===== config.mk =====
export PLATFORM = ihp-sg13g2
export DESIGN_NAME = square_channel_ctrl
export DESIGN_NICKNAME = d
export VERILOG_FILES = /design/src/rtl/sound_pkg.sv /design/src/rtl/frame_sequencer.sv /design/src/rtl/square_channel_ctrl.sv
export SDC_FILE = /design/constraint.sdc
export NUM_CORES = 1
export LEC_CHECK = 0
export ABC_AREA = 1
export BUFFER_PORTS_ARGS = -buffer_cell sg13g2_buf_4
export CAP_MARGIN = 20
export CORE_ASPECT_RATIO = 1.2
export CORE_UTILIZATION = 45
export DETAILED_ROUTE_END_ITERATION = 16
export MAX_ROUTING_LAYER = Metal4
export PLACE_DENSITY = 0.69
export SETUP_SLACK_MARGIN = 0.15
export SLEW_MARGIN = 20
export SYNTH_ARGS = -nofsm -noshare
export SYNTH_HDL_FRONTEND = slang
export SYNTH_SLANG_ARGS = --single-unit

===== constraint.sdc =====
create_clock -name I_CLK -period 7.2 [get_ports I_CLK]
set_clock_uncertainty 0.2 [all_clocks]
set_input_delay 1.44 -clock I_CLK [delete_from_list [all_inputs] [get_ports I_CLK]]
set_output_delay 1.44 -clock I_CLK [all_outputs]
set_load 0.03 [all_outputs]

===== src/rtl/sound_pkg.sv =====
// Shared sound-unit constants and the sweep arithmetic helper.
// Used by the square channel control stage and the frame sequencer.
package sound_pkg;

    localparam logic [11:0] FREQ_MAX   = 12'd2047;
    localparam logic [6:0]  LENGTH_MAX = 7'd64;

    localparam logic [7:0] LEN_STEPS   = 8'b01010101;
    localparam logic [7:0] SWEEP_STEPS = 8'b01000100;
    localparam logic [7:0] ENV_STEPS   = 8'b10000000;

    // 12-bit result so an overflow past FREQ_MAX is visible to the caller
    function automatic logic [11:0] sweep_calc(
        input logic [10:0] freq,
        input logic [2:0]  shift,
        input logic        negate
    );
        logic [11:0] base;
        logic [11:0] delta;
        base  = {1'b0, freq};
        delta = base >> shift;
        if (negate)
            sweep_calc = base - delta;
        else
            sweep_calc = base + delta;
    endfunction

endpackage


===== src/rtl/frame_sequencer.sv =====
// 512 Hz frame sequencer: clock divider plus 3-bit step counter.
// One instance can be shared by every channel.
module frame_sequencer
    import sound_pkg::*;
#(
    parameter int CLK_DIV = 8192
) (
    input  logic       clk,
    input  logic       reset,
    output logic       tick,
    output logic [2:0] step
);

    localparam int DW = (CLK_DIV > 1) ? $clog2(CLK_DIV) : 1;
    localparam logic [DW-1:0] DIV_LAST = DW'(CLK_DIV - 1);

    logic [DW-1:0] div;

    assign tick = (div == DIV_LAST);

    always_ff @(posedge clk) begin
        if (reset) begin
            div  <= '0;
            step <= '0;
        end else begin
            div <= tick ? '0 : div + DW'(1);
            if (tick)
                step <= step + 3'd1;
        end
    end

endmodule


===== src/rtl/square_channel_ctrl.sv =====
// Square channel control stage: length counter, frequency sweep and
// volume envelope feeding the square waveform generator and mixer.
module square_channel_ctrl
    import sound_pkg::*;
#(
    parameter int CLK_DIV = 8192
) (
    input  logic        I_CLK,
    input  logic        I_RESET,
    input  logic        I_TRIGGER,
    input  logic        I_LENGTH_LOAD,
    input  logic [5:0]  I_LENGTH,
    input  logic        I_LENGTH_EN,
    input  logic [1:0]  I_DUTY_CYCLE,
    input  logic [10:0] I_FREQUENCY,
    input  logic [2:0]  I_SWEEP_PERIOD,
    input  logic        I_SWEEP_NEGATE,
    input  logic [2:0]  I_SWEEP_SHIFT,
    input  logic [3:0]  I_ENV_INIT,
    input  logic        I_ENV_DIR,
    input  logic [2:0]  I_ENV_PERIOD,
    output logic [10:0] O_FREQUENCY,
    output logic [1:0]  O_DUTY_CYCLE,
    output logic        O_WAVEFORM_EN,
    output logic [3:0]  O_VOLUME,
    output logic [2:0]  O_FRAME_STEP
);

    logic        tick;
    logic [2:0]  step;
    logic [6:0]  len_cnt;
    logic [10:0] shadow;
    logic [3:0]  sweep_timer;
    logic        sweep_en;
    logic [3:0]  vol;
    logic [2:0]  env_timer;
    logic        env_active;
    logic        enable;
    logic [1:0]  duty;

    frame_sequencer #(
        .CLK_DIV (CLK_DIV)
    ) u_frame_seq (
        .clk   (I_CLK),
        .reset (I_RESET),
        .tick  (tick),
        .step  (step)
    );

    logic len_tick, sweep_tick, env_tick;
    assign len_tick   = tick & LEN_STEPS[step];
    assign sweep_tick = tick & SWEEP_STEPS[step];
    assign env_tick   = tick & ENV_STEPS[step];

    logic dac_en;
    assign dac_en = (I_ENV_INIT != 4'd0) | I_ENV_DIR;

    // Length: a same-cycle load is seen by the trigger's zero test
    logic [6:0] load_val, len_base;
    logic       len_dec, len_expire;
    assign load_val   = LENGTH_MAX - {1'b0, I_LENGTH};
    assign len_base   = I_LENGTH_LOAD ? load_val : len_cnt;
    assign len_dec    = len_tick & I_LENGTH_EN & (len_cnt != 7'd0);
    assign len_expire = len_dec & (len_cnt == 7'd1)
                      & ~I_LENGTH_LOAD & ~I_TRIGGER;

    always_ff @(posedge I_CLK) begin
        if (I_RESET)
            len_cnt <= '0;
        else if (I_LENGTH_LOAD || I_TRIGGER) begin
            if (I_TRIGGER && len_base == 7'd0)
                len_cnt <= LENGTH_MAX;
            else
                len_cnt <= len_base;
        end else if (len_dec)
            len_cnt <= len_cnt - 7'd1;
    end

    logic [3:0]  period_eff;
    logic [11:0] trig_calc, sw_calc;
    logic        trig_ovf, sw_reload, sw_fire, sweep_ovf;
    assign period_eff = (I_SWEEP_PERIOD == 3'd0) ? 4'd8
                                                 : {1'b0, I_SWEEP_PERIOD};
    assign trig_calc  = sweep_calc(I_FREQUENCY, I_SWEEP_SHIFT, I_SWEEP_NEGATE);
    assign sw_calc    = sweep_calc(shadow, I_SWEEP_SHIFT, I_SWEEP_NEGATE);
    assign trig_ovf   = (I_SWEEP_SHIFT != 3'd0) & (trig_calc > FREQ_MAX);
    assign sw_reload  = sweep_tick & (sweep_timer <= 4'd1);
    assign sw_fire    = sw_reload & sweep_en & (I_SWEEP_PERIOD != 3'd0);
    assign sweep_ovf  = sw_fire & (sw_calc > FREQ_MAX) & ~I_TRIGGER;

    always_ff @(posedge I_CLK) begin
        if (I_RESET) begin
            shadow      <= '0;
            sweep_timer <= '0;
            sweep_en    <= 1'b0;
        end else if (I_TRIGGER) begin
            shadow      <= I_FREQUENCY;
            sweep_timer <= period_eff;
            sweep_en    <= (I_SWEEP_PERIOD != 3'd0) | (I_SWEEP_SHIFT != 3'd0);
        end else begin
            if (!sweep_en)
                shadow <= I_FREQUENCY;
            if (sw_reload) begin
                sweep_timer <= period_eff;
                if (sw_fire && !(sw_calc > FREQ_MAX) && I_SWEEP_SHIFT != 3'd0)
                    shadow <= sw_calc[10:0];
            end else if (sweep_tick)
                sweep_timer <= sweep_timer - 4'd1;
        end
    end

    // Envelope stops for good once it reaches either rail
    logic [3:0] vol_next;
    logic       at_limit;
    assign vol_next = I_ENV_DIR ? vol + 4'd1 : vol - 4'd1;
    assign at_limit = I_ENV_DIR ? (vol == 4'd15) : (vol == 4'd0);

    always_ff @(posedge I_CLK) begin
        if (I_RESET) begin
            vol        <= '0;
            env_timer  <= '0;
            env_active <= 1'b0;
        end else if (I_TRIGGER) begin
            vol        <= I_ENV_INIT;
            env_timer  <= I_ENV_PERIOD;
            env_active <= 1'b1;
        end else if (env_tick && I_ENV_PERIOD != 3'd0) begin
            if (env_timer <= 3'd1) begin
                env_timer <= I_ENV_PERIOD;
                if (env_active) begin
                    if (at_limit)
                        env_active <= 1'b0;
                    else begin
                        vol <= vol_next;
                        if (vol_next == 4'd15 || vol_next == 4'd0)
                            env_active <= 1'b0;
                    end
                end
            end else
                env_timer <= env_timer - 3'd1;
        end
    end

    always_ff @(posedge I_CLK) begin
        if (I_RESET) begin
            enable <= 1'b0;
            duty   <= '0;
        end else begin
            duty <= I_DUTY_CYCLE;
            if (!dac_en)
                enable <= 1'b0;
            else if (I_TRIGGER)
                enable <= ~trig_ovf;
            else if (len_expire || sweep_ovf)
                enable <= 1'b0;
        end
    end

    assign O_FREQUENCY   = shadow;
    assign O_DUTY_CYCLE  = duty;
    assign O_WAVEFORM_EN = enable;
    assign O_VOLUME      = vol;
    assign O_FRAME_STEP  = step;

endmodule

[Yosys cells after proc, flatten, opt, wreduce, memory -nomap -nowiden]
Memory sizes are Yosys's and may differ from the RTL's. A register that Yosys moved wholly into a read port is not among the register bits.
Cells that the tools add are included.
Storage, ports and cells
  bits in read-only memories: 24
  output and inout bits: 21
  register bits: 50
  input port bits: 39
  memories: 3
  logic and storage cells: 126
  bits in latches: 0
  bits in writable memories: 0
Memories
  (no name shown): words 8, bits a word 1, read ports 1, clocked after memory_dff 1, write ports 0, line square_channel_ctrl.sv:53  | assign env_tick = tick & ENV_STEPS[step];
  (no name shown): words 8, bits a word 1, read ports 1, clocked after memory_dff 1, write ports 0, line square_channel_ctrl.sv:52  | assign sweep_tick = tick & SWEEP_STEPS[step];
  (no name shown): words 8, bits a word 1, read ports 1, clocked after memory_dff 1, write ports 0, line square_channel_ctrl.sv:51  | assign len_tick = tick & LEN_STEPS[step];
Cells by class
  $mul: 0
  bitwise gates (word level): 20
  divide/modulo/power cells: 0
  $lt $le $gt $ge: 5
  $add $sub $neg: 12
  equal/unequal tests: 5
  shift-type cells: 2
  reductions and logical operators: 27
  mux-type cells: 41
Operators with widths (number)
  2-to-1 mux 11 bit: 4
  2-to-1 mux 4 bit: 10
  2-to-1 mux 7 bit: 4
  2-to-1 mux 3 bit: 9
  adder 11 x 12 -> 12 bit: 2
  > comparator 12 x 11 -> 1 bit, second input constant: 2
  2-to-1 mux 12 bit: 2
  right shift 11 x 3 -> 12 bit: 2
  subtractor 11 x 12 -> 12 bit: 2
  AND 1 bit: 14
  adder 13 x 1 -> 13 bit, second input constant: 1
  == test 13 bit, second input constant: 1
  2-to-1 mux 1 bit: 12
  nonzero test 3 bit: 4
  nonzero test 2 bit: 5
  == test 4 bit, second input constant: 2
  logical NOT 4 bit: 2
  subtractor 4 x 1 -> 4 bit, second input constant: 2
  == test 7 x 1 -> 1 bit, second input constant: 1
  logical NOT 7 bit: 1
  nonzero test 7 bit: 1
  subtractor 7 x 1 -> 7 bit, second input constant: 1
  subtractor 7 x 6 -> 7 bit, first input constant: 1
  adder 4 x 1 -> 4 bit, second input constant: 1
  other kinds (16): 26

[Depth between registers and ports, before layout]
Gate-level depths: netlist of the first run.
  depth after elaboration: 11
  mapped depth: 31
  mapped depth without buffers: 30

[Cells and area by module]
Synthesis of the first run repeated with hierarchy kept, for this count alone.
Unflattened totals
  cell total of the unflattened synthesis: 704
  area total of the unflattened synthesis: 8387.5 um^2
Modules (own cells, without submodules)
  square_channel_ctrl: cells each 626, times used 1, area each 7030.3 um^2, sequential area each 1665.6 um^2
  frame_sequencer: cells each 78, times used 1, area each 1357.2 um^2, sequential area each 783.8 um^2

[Worst setup path before layout of the first run]
No wires, ideal clock.
  kind: input-to-reg
  start: in I_SWEEP_SHIFT[0]
  end: reg shadow[0] (netlist: O_FREQUENCY[0])
  stages on the path: 26
  slack: 3610 ps
  path buffers: 3
  data arrival time: 3268 ps
  library setup time: 121 ps
  data required time: 6879 ps
  cells stage by stage: buf_16 buf_16 nand2_1 nand3_1 nand3_1 nand2_2 nor2_2 nand2_2 nor2_2 nand2_2 nand2_2 o21ai_1 a21oi_2 o21ai_1 a21oi_2 nand2_2 nor2_1 nor2_2 a21oi_1 nand3_1 nand2_2 nand2_2 nand2_2 buf_8 a21oi_2 a21oi_2
Between the ends
  cells in the longest elaborated chain, start to end: 10
  elaborated cells between the ends (all ways): 12
  classes of those cells: add/sub (2); order compare (1); shift (1); mux (4); reduce/logical (4)
Ends and longest elaborated chain
  start: declaration: line square_channel_ctrl.sv:18  | input logic [2:0] I_SWEEP_SHIFT,
  right shift 11 x 3 -> 12 bit: line sound_pkg.sv:21  | delta = base >> shift;
  adder 11 x 12 -> 12 bit or subtractor 11 x 12 -> 12 bit (tied branches): line sound_pkg.sv:25, sound_pkg.sv:23
  2-to-1 mux 12 bit: line sound_pkg.sv:22  | if (negate)
  > comparator 12 x 11 -> 1 bit: line square_channel_ctrl.sv:105  | if (sw_fire && !(sw_calc > FREQ_MAX) && I_SWEEP_SHIFT != 3'd0)
  logical NOT 1 bit: line square_channel_ctrl.sv:105
  logical AND 1 bit (2 in a row): line square_channel_ctrl.sv:105
  2-to-1 mux 11 bit *: line square_channel_ctrl.sv:105
  2-to-1 mux 11 bit *: line square_channel_ctrl.sv:103  | if (sw_reload) begin
  2-to-1 mux 11 bit *: line square_channel_ctrl.sv:96  | end else if (I_TRIGGER) begin
  end signal: assignment: line square_channel_ctrl.sv:106  | shadow <= sw_calc[10:0];
  end: declaration: line square_channel_ctrl.sv:32  | logic [10:0] shadow;
Mark *: on every way between the ends. The rest lies on a longest branch, timed or not.
A chain may end at the register's enable or synchronous reset.

[Worst setup path in the final report of the first run]
  start: in I_SWEEP_SHIFT[0]
  end: reg shadow[8] (netlist: O_FREQUENCY[8])
The elaborated chain is that of the path after synthesis.

==> results of run 1 <==
power by group through the flow:
stage | logic, mW | clock network, mW | registers (mW)
5_1_grt | 0.223 | 0.186 | 0.429
3_3_place_gp | 0.194 | 0 | 0.431
2_1_floorplan | 0.143 | 0 | 0.434
3_5_place_dp | 0.198 | 0 | 0.432
6_report | 0.201 | 0.171 | 0.428
4_1_cts | 0.200 | 0.176 | 0.428
worst reg2reg max path: cells and delay by family (launching register included):
kind                   cells  stage delay, ns
DFF                        1            0.20
AOI/OAI and AO/OA          7            0.63
and+or+nand+nor           18            1.30
buffers and inverters      3            0.50
layout make-up:
type	instances	area (sq um)
inverter	96	561
clock buffer	9	212
clock inverter	3	16.3
tie	53	385
timing repair buffer	97	1130
fill	1180	9120
multi-input combinational	571	5280
sequential	53	2600
logic make-up (layout without fill, tap and decap cells):
| group | Yosys count | count (layout) | share of synthesized area, % |
|---|---|---|---|
| AOI/OAI and AO/OA | 161 | 161 | 18.1 |
| xor gates and xnor gates | 40 | 40 | 6.52 |
| buffers and inverters | 132 | 205 | 11.5 |
| DFF | 53 | 53 | 29.2 |
| muxes | 3 | 3 | 0.611 |
| other | 1 | 53 | 0.0815 |
| and+or+nand+nor | 367 | 367 | 34.0 |
metal layers:
layer | wire length, um | part of all wire (%)
Metal2 | 10600 | 57
Metal3 | 7250 | 39
Metal4 | 887 | 4.7
Metal5 | 0 | 0
cell usage after synthesis (3+ instances only):
cell type / number
buf_16: 3
nand2_2: 21
inv_1: 83
xor2_1: 17
dfrbpq_1: 53
nor2_2: 4
o21ai_1: 60
buf_1: 17
a21o_1: 3
a21oi_1: 65
buf_4: 5
xnor2_1: 23
mux2_1: 3
nand2_1: 157
a22oi_1: 10
nand3_1: 59
nand4_1: 4
nor2_1: 59
buf_2: 9
nor3_1: 23
nand3b_1: 6
nand2b_1: 15
a21oi_2: 22
nor2b_1: 11
inv_2: 11
state kept, by name, indices dropped and copies added, names as in the netlist, named ones only:
register and cells:
env_active 1, O_VOLUME 4, O_FREQUENCY 11, env_timer 3, O_DUTY_CYCLE 2, u_frame_seq.step 3, len_cnt 7, O_WAVEFORM_EN 1
sweep_en 1, sweep_timer 4, u_frame_seq.div 13
cell usage in the layout, fill, tap and decap left out, drive strengths merged, types with 6 or more instances in the layout:
| cell type | count |
|---|---|
| tiehi | 53 |
| a22oi | 10 |
| xor2 | 17 |
| nand2 | 178 |
| o21ai | 60 |
| dfrbpq | 53 |
| buf | 106 |
| nand3b | 6 |
| a21oi | 87 |
| inv | 99 |
| nor2b | 11 |
| nand3 | 59 |
| xnor2 | 23 |
| nor3 | 23 |
| nand2b | 15 |
| nor2 | 63 |
stage by stage:
| stage | util, % | cells |
|---|---|---|
| final | 52.7 | 882 |
| after detailed placement | 51.6 | 870 |
| after global placement | 51.6 | 870 |
| after CTS | 52.7 | 882 |
| after global routing | 52.7 | 882 |
| after floorplan | - | 809 |
worst paths after layout:
kind                       from                 end  slack (ns)  cells past startpoint
min reg2reg  u_frame_seq.div[0]  u_frame_seq.div[0]        0.07                      1
max            I_SWEEP_SHIFT[0]      O_FREQUENCY[8]        2.73                     30
max reg2reg      O_FREQUENCY[9]      O_FREQUENCY[8]        4.24                     28
min          u_frame_seq.div[0]  u_frame_seq.div[0]        0.07                      1
==> flow_metrics.py, run 1 <==
metrics = {
    "power_and_ir_drop": {
        "p_leak_nw": 609,
        "power_switching_mw": 0.208,
        "pwr-share-comb_pct": 25.1,
        "seq_power_share_pct": 53.5,
        "clockPowerShare_pct": 21.4,
        "fin_total_pwr_mw": 0.800,
        "powerDensity_nw_per_um2": 78.6,
        "ir_drop_uv": 742,
        "p_sw_share_pct": 26.0,
        "intPower_mw": 0.591,
    },
    "floorplan": {
        "ios": 60,
        "initial_core_util_pct": 46.1,
        "taps": 0,
        "row_count": 40,
        "die_w_um": 163,
        "dieArea_sq_um": 30900,
        "die_h_um": 189,
        "core_region_area_sq_um": 19300,
    },
    "critical_path": {
        "critPathLaunchType": "input port",
        "cp.arrival_ns": 4.34,
        "cp_num_buf_inv": 6,
        "crit_path_end_kind": "flip-flop",
        "cpMaxStageDelayCell": "buf_1",
        "crit_type": "input port to flip-flop",
        "critical-path-max-stage-delay_ns": 0.21,
        "cp_top_family": "simple AND/OR/NAND/NOR gates",
        "crit_top_cell": "nand2_2",
        "cp_max_fo": 8,
        "crit_required_ns": 7.06,
    },
    "global_routing": {
        "use_metal3_pct": 11.3,
        "grt_max_degree": 9,
        "antenna_found_initial": 0,
        "grt_pass1_vias": 4854,
        "metal4_usage_pct": 0.202,
        "grt_pass1_wl_um": 30300,
        "grt_usage_pct": 11.5,
        "grt_overflow": 0,
        "grt_use_metal2_pct": 23.2,
        "grt.busiest_layer": "Metal2",
    },
    "sta": {
        "tns_ns": 0,
        "fmax_ghz": 0.224,
        "hold_viol_final": 0,
        "hold_ws_ns": 0.0691,
        "finalWorstSetupSlack_ns": 2.73,
        "fin_crit_sh_pct": 62.1,
        "drv_slew": 0,
        "setup-violations-final": 0,
        "slew_headroom_pct": 88.4,
        "fin_crit_ns": 4.47,
        "tightest_slew_ns": 0.292,
        "rsz0062_at_grt": "false",
        "drv_fanout": 0,
    },
    "route": {
        "drc": 0,
        "avgViaCountPerCell": 5.79,
        "routedWlPerCell_um": 21.3,
        "antenna_left": 0,
        "drt_pass1_iterations": 5,
        "dr_total_vias": 5110,
        "wl_um": 18700,
        "drtIter0Drc": 301,
    },
    "placement": {
        "place_ws_ns": 2.58,
        "place.gp.congestion": 0.622,
        "placed_area_sq_um": 9950,
        "port_buffers": 59,
        "dp_hpwl_um": 15500,
    },
    "final_layout": {
        "finalInstanceArea_sq_um": 10200,
        "fin_nets": 920,
        "antenna_cells": 0,
        "syn_to_final_growth_pct": 14.3,
        "drive_above_1_share_pct": 14.5,
    },
    "clock_network": {
        "cts_resized": 0,
        "cts_tree": "built",
        "cts_root_buffer": "buf_8",
        "cts_hold_buf": 0,
        "postCtsSetupBuffers": 0,
        "cts_num_sinks": 53,
        "cts_buffer_depth": 2,
        "clk_pin_slew_ns": 0.03,
        "htree_levels": 3,
        "cts_buffers": 9,
        "clock_latency_ns": 0.18,
    },
    "synthesis": {
        "synth_flop_cell": "dfrbpq_1",
        "yosys.area.top_type": "dfrbpq_1",
        "synth_area_leaders": "dfrbpq_1 (29%), nand2_1 (13%), a21oi_1 (6.6%)",
        "synth_area_sq_um": 8910,
        "seq_area_frac_synth_pct": 29.2,
        "yosysWarnings": 1,
        "synth_top_area_share_pct": 29.2,
        "syn_avg_cell_area_sq_um": 11.8,
        "ys_seq_elements": 53,
        "syn_inst": 757,
        "ys_types": 34,
    },
    "job": {
        "timing.max_cap.violations": 0,
    },
    "status": {
        "status": "completed",
    },
    "worst_hold_path": {
        "hold_path.class": "flip-flop to flip-flop",
    },
}
(Power assumes the default switching activity.)
==> run 2: changes to the inputs <==
Clock period 7.2 ns to 4.3 ns, I/O delays scaled along.
==> flow_metrics.py, run 2 (synthesized netlist as in run 1, its figures left out) <==
metrics = {
    "status": {
        "status": "completed",
    },
    "final_layout": {
        "final_cell_mix": "nand2_1 (157), inv_1 (86), a21oi_1 (65), o21ai_1 (60)",
        "largest_register_ffs": 13,
        "final_core_util_pct": 52.7,
        "antenna_cells": 0,
        "stdcell_count": 881,
        "syn_to_final_growth_pct": 14.3,
        "final_common_cell": "nand2_1",
        "finalInstanceArea_sq_um": 10200,
        "drive_above_1_share_pct": 14.5,
        "fin_nets": 919,
        "num-fill-cells": 1185,
        "top_register": "u_frame_seq.div",
    },
    "sta": {
        "drv_fanout": 0,
        "finalWorstSetupSlack_ns": 0.823,
        "setup-violations-final": 0,
        "drv_slew": 0,
        "fin_crit_sh_pct": 80.9,
        "fmax_ghz": 0.288,
        "fin_crit_ns": 3.48,
        "slew_headroom_pct": 89.7,
        "tightest_slew_ns": 0.259,
        "hold_viol_final": 0,
        "hold_ws_ns": 0.0657,
        "tns_ns": 0,
        "rsz0062_at_grt": "false",
    },
    "route": {
        "wl_metal4_um": 1090,
        "drtIter0Drc": 265,
        "antenna_left": 0,
        "drt-metal2-wl_um": 10200,
        "wl_um": 18300,
        "routedWlPerCell_um": 20.8,
        "metal3_length_um": 7090,
        "drc": 0,
        "drt_pass1_iterations": 4,
        "avgViaCountPerCell": 5.79,
        "dr_total_vias": 5103,
    },
    "critical_path": {
        "crit_path_end_kind": "flip-flop",
        "critPathLaunchType": "input port",
        "cpMaxStageDelayCell": "buf_1",
        "r2r_end": "O_FREQUENCY[1]",
        "crit_type": "input port to flip-flop",
        "cp_num_buf_inv": 4,
        "r2r_cells": 28,
        "reg2reg_slack_ns": 1.44,
        "cp_top_family": "simple AND/OR/NAND/NOR gates",
        "cp.arrival_ns": 3.34,
        "critical-path-max-stage-delay_ns": 0.21,
        "crit_required_ns": 4.16,
        "cp_max_fo": 8,
        "r2r_start": "O_FREQUENCY[9]",
        "crit_top_cell": "nand2_2",
    },
    "power_and_ir_drop": {
        "ir_drop_uv": 6580,
        "powerDensity_nw_per_um2": 131,
        "fin_total_pwr_mw": 1.33,
        "p_leak_nw": 612,
    },
    "clock_network": {
        "cts_tree": "built",
        "cts_num_sinks": 53,
        "cts_buffers": 9,
        "cts_resized": 0,
        "htree_levels": 3,
        "postCtsSetupBuffers": 0,
        "clk_pin_slew_ns": 0.03,
        "cts_hold_buf": 0,
        "cts_root_buffer": "buf_8",
        "cts_buffer_depth": 2,
        "clock_latency_ns": 0.18,
    },
    "worst_hold_path": {
        "hold_path.class": "flip-flop to flip-flop",
        "hp-start": "u_frame_seq.div[0]",
        "hold_depth": 1,
        "hold-path-endpoint": "u_frame_seq.div[0]",
    },
    "global_routing": {
        "grt_pass1_vias": 4991,
        "grt_max_degree": 9,
        "grt_overflow": 0,
        "grt_pass1_wl_um": 30300,
        "antenna_found_initial": 0,
        "grt_usage_pct": 11.4,
    },
    "floorplan": {
        "dieArea_sq_um": 30900,
        "die_h_um": 189,
        "row_count": 40,
        "die_w_um": 163,
        "core_region_area_sq_um": 19300,
        "ios": 60,
        "initial_core_util_pct": 46.1,
        "taps": 0,
    },
    "placement": {
        "placed_area_sq_um": 9950,
        "place.gp.congestion": 0.619,
        "dp.cells": 869,
        "place_ws_ns": 0.686,
        "dp_hpwl_um": 15200,
        "port_buffers": 59,
    },
    "job": {
        "timing.max_cap.violations": 0,
    },
}
run 2: cell types whose count changed in the layout (fill, tap and decap cells not counted):
cell	previous run	this run
buf_1	38	37
run 2: power by group:
part	internal [mW]	switching, mW	total [mW]
Clock	0.156	0.121	0.278
Sequential	0.697	0.0200	0.717
Combinational	0.136	0.197	0.333
Total	0.989	0.338	1.33
run 2: worst reg2reg max path, delay by kind of cell (launching register included):
family | cells | stage delay (ns)
buffers and inverters | 3 | 0.41
AOI/OAI and AO/OA | 3 | 0.18
xor gates and xnor gates | 1 | 0.14
and+or+nand+nor | 21 | 1.61
DFF | 1 | 0.20
run 2: worst max-delay path by stage:
stage	from	to	slack (ns)	cells past startpoint
floorplan	I_SWEEP_SHIFT[0]	O_FREQUENCY[0]	1.29	26
global placement	I_SWEEP_SHIFT[0]	O_FREQUENCY[2]	0.77	29
detailed placement	I_SWEEP_SHIFT[0]	O_FREQUENCY[1]	0.69	28
CTS	I_SWEEP_SHIFT[0]	O_FREQUENCY[1]	0.88	28
global route	I_SWEEP_SHIFT[0]	O_FREQUENCY[2]	0.58	29
finish	I_SWEEP_SHIFT[1]	O_FREQUENCY[1]	0.82	27
run 2: final cells by class:
| type | instances | area [sq um] | share of cell area (%) |
|---|---|---|---|
| clock inverters | 3 | 16.3 | 0.160 |
| inverters | 96 | 561 | 5.51 |
| multi-input cells | 571 | 5280 | 51.9 |
| clock buffers | 9 | 212 | 2.09 |
| tie cells | 53 | 385 | 3.78 |
| repair buffers | 96 | 1120 | 11.1 |
| flip-flops and latches | 53 | 2600 | 25.5 |
run 2: layer usage:
layer   global-route usage, %  part of all wire [%]  vias up
Metal5                      -                     0        -
Metal4                  0.535                   6.0        0
Metal3                   11.5                    39      178
Metal1                      -                     -     2684
Metal2                   22.2                    55     2241
==> run 3: changes to the inputs <==
Settings changed: PLACE_DENSITY 0.69 to 0.71.
Clock period 4.3 ns to 2.9 ns, I/O delays scaled along.
==> flow_metrics.py, run 3 (synthesized netlist as in run 1, its figures left out) <==
metrics = {
    "critical_path": {
        "cp_max_fo": 8,
        "crit_top_cell": "nand2_2",
        "cpMaxStageDelayCell": "xor2_1",
        "crit_path_end_kind": "flip-flop",
        "crit_required_ns": 2.76,
        "cp.arrival_ns": 2.68,
        "critical-path-max-stage-delay_ns": 0.15,
        "crit_type": "input port to flip-flop",
        "critPathLaunchType": "input port",
    },
    "route": {
        "wl_um": 18300,
        "dr_total_vias": 5167,
        "antenna_left": 0,
        "avgViaCountPerCell": 5.36,
        "drc": 0,
        "routedWlPerCell_um": 19.0,
        "drtIter0Drc": 370,
        "drt_pass1_iterations": 4,
    },
    "worst_hold_path": {
        "hold_path.class": "flip-flop to flip-flop",
    },
    "power_and_ir_drop": {
        "power_switching_mw": 0.533,
        "fin_total_pwr_mw": 2.05,
        "powerDensity_nw_per_um2": 186,
        "p_sw_share_pct": 26.0,
        "ir_drop_uv": 9790,
        "pwr-share-comb_pct": 27.6,
        "seq_power_share_pct": 51.8,
        "intPower_mw": 1.52,
        "p_leak_nw": 564,
        "clockPowerShare_pct": 20.6,
    },
    "final_layout": {
        "final_cell_mix": "nand2_1 (152), buf_1 (100), inv_1 (86), a21oi_1 (63), o21ai_1 (60)",
        "largest_register_ffs": 13,
        "top_register": "u_frame_seq.div",
        "antenna_cells": 0,
        "stdcell_count": 964,
        "drive_above_1_share_pct": 16.4,
        "register_area_sq_um": 2600,
        "fin_nets": 1002,
        "final_common_cell": "nand2_1",
        "final_core_util_pct": 57.1,
        "multiInputGateArea_sq_um": 5320,
        "num-fill-cells": 1157,
        "finalInstanceArea_sq_um": 11000,
        "syn_to_final_growth_pct": 23.9,
    },
    "sta": {
        "fin_crit_sh_pct": 97.1,
        "drv_fanout": 0,
        "slew_headroom_pct": 90.7,
        "setup-violations-final": 0,
        "fmax_ghz": 0.355,
        "rsz0062_at_grt": "true",
        "tightest_slew_ns": 0.233,
        "finalWorstSetupSlack_ns": 0.0830,
        "hold_viol_final": 0,
        "fin_crit_ns": 2.82,
        "drv_slew": 0,
    },
    "global_routing": {
        "antenna_found_initial": 0,
        "grt_overflow": 0,
        "grt_pass1_vias": 5064,
        "grt_usage_pct": 11.1,
        "grt_max_degree": 9,
        "grt_pass1_wl_um": 29400,
    },
    "floorplan": {
        "core_region_area_sq_um": 19300,
        "dieArea_sq_um": 30900,
        "taps": 0,
        "die_w_um": 163,
        "row_count": 40,
        "initial_core_util_pct": 46.1,
        "die_h_um": 189,
        "ios": 60,
    },
    "clock_network": {
        "clock_latency_ns": 0.18,
        "cts_buffer_depth": 2,
        "htree_levels": 3,
        "cts_root_buffer": "buf_8",
        "cts_buffers": 9,
        "clk_pin_slew_ns": 0.03,
        "cts_num_sinks": 53,
        "cts_tree": "built",
    },
    "placement": {
        "place_ws_ns": -0.142,
        "placed_area_sq_um": 10500,
        "dp_hpwl_um": 14800,
        "place.gp.congestion": 0.620,
        "dp.cells": 923,
        "port_buffers": 59,
    },
    "job": {
        "timing.max_cap.violations": 0,
    },
    "status": {
        "status": "completed",
    },
}
## run 3: path summary, 6_finish.rpt
check                                        start                 end  slack [ns]  depth (start not counted)
worst min-delay path            u_frame_seq.div[0]  u_frame_seq.div[0]        0.08                          1
worst max register to register  u_frame_seq.div[0]      O_FREQUENCY[3]        0.27                         30
worst max-delay path              I_SWEEP_SHIFT[0]      O_FREQUENCY[0]        0.08                         29
worst min register to register  u_frame_seq.div[0]  u_frame_seq.div[0]        0.08                          1
## run 3: power groups by stage
stage | registers, mW | logic, mW | clock network, mW
final | 1.06 | 0.566 | 0.423
after global routing | 1.07 | 0.627 | 0.463
after CTS | 1.06 | 0.543 | 0.437
after detailed placement | 1.07 | 0.528 | 0
after global placement | 1.07 | 0.526 | 0
after floorplan | 1.08 | 0.355 | 0
## run 3: layer usage
layer	GRT usage (%)	up-vias	wire length (um)
Metal1	-	2846	-
Metal2	21.6	2214	10600
Metal3	11.4	107	7080
Metal4	0.145	0	697
Metal5	-	-	0
## run 3: area by class of cell
class / instances / area share, %
multi-input cells: 571 / 48.2
flip-flops and latches: 53 / 23.5
repair buffers: 179 / 17.5
inverters: 96 / 5.15
tie cells: 53 / 3.49
clock buffers: 9 / 1.92
clock inverters: 3 / 0.148
## run 3: worst max-delay path: cells and delay by family
kind / cells / cell delay, ns
buffers and inverters: 5 / 0.40
xor gates and xnor gates: 1 / 0.15
AOI/OAI and AO/OA: 2 / 0.18
and+or+nand+nor: 21 / 1.37
## run 3: through the flow
step | setup TNS [ns] | hold slack, ns
final | 0 | 0.0761
after global routing | -1.47 | 0.0942
after CTS | 0 | 0.0802
after detailed placement | -1.36 | 0.0692
after global placement | -0.369 | 0.0622
after floorplan | 0 | 0.0456
## run 3: timing repair
action | 4_1_cts | 5_1_grt
resized for setup | 5 | 16
hold buffers | 0 | 0
setup buffers | 11 | 18
pin swaps | 3 | 16
setup endpoints to repair | 11 | 18
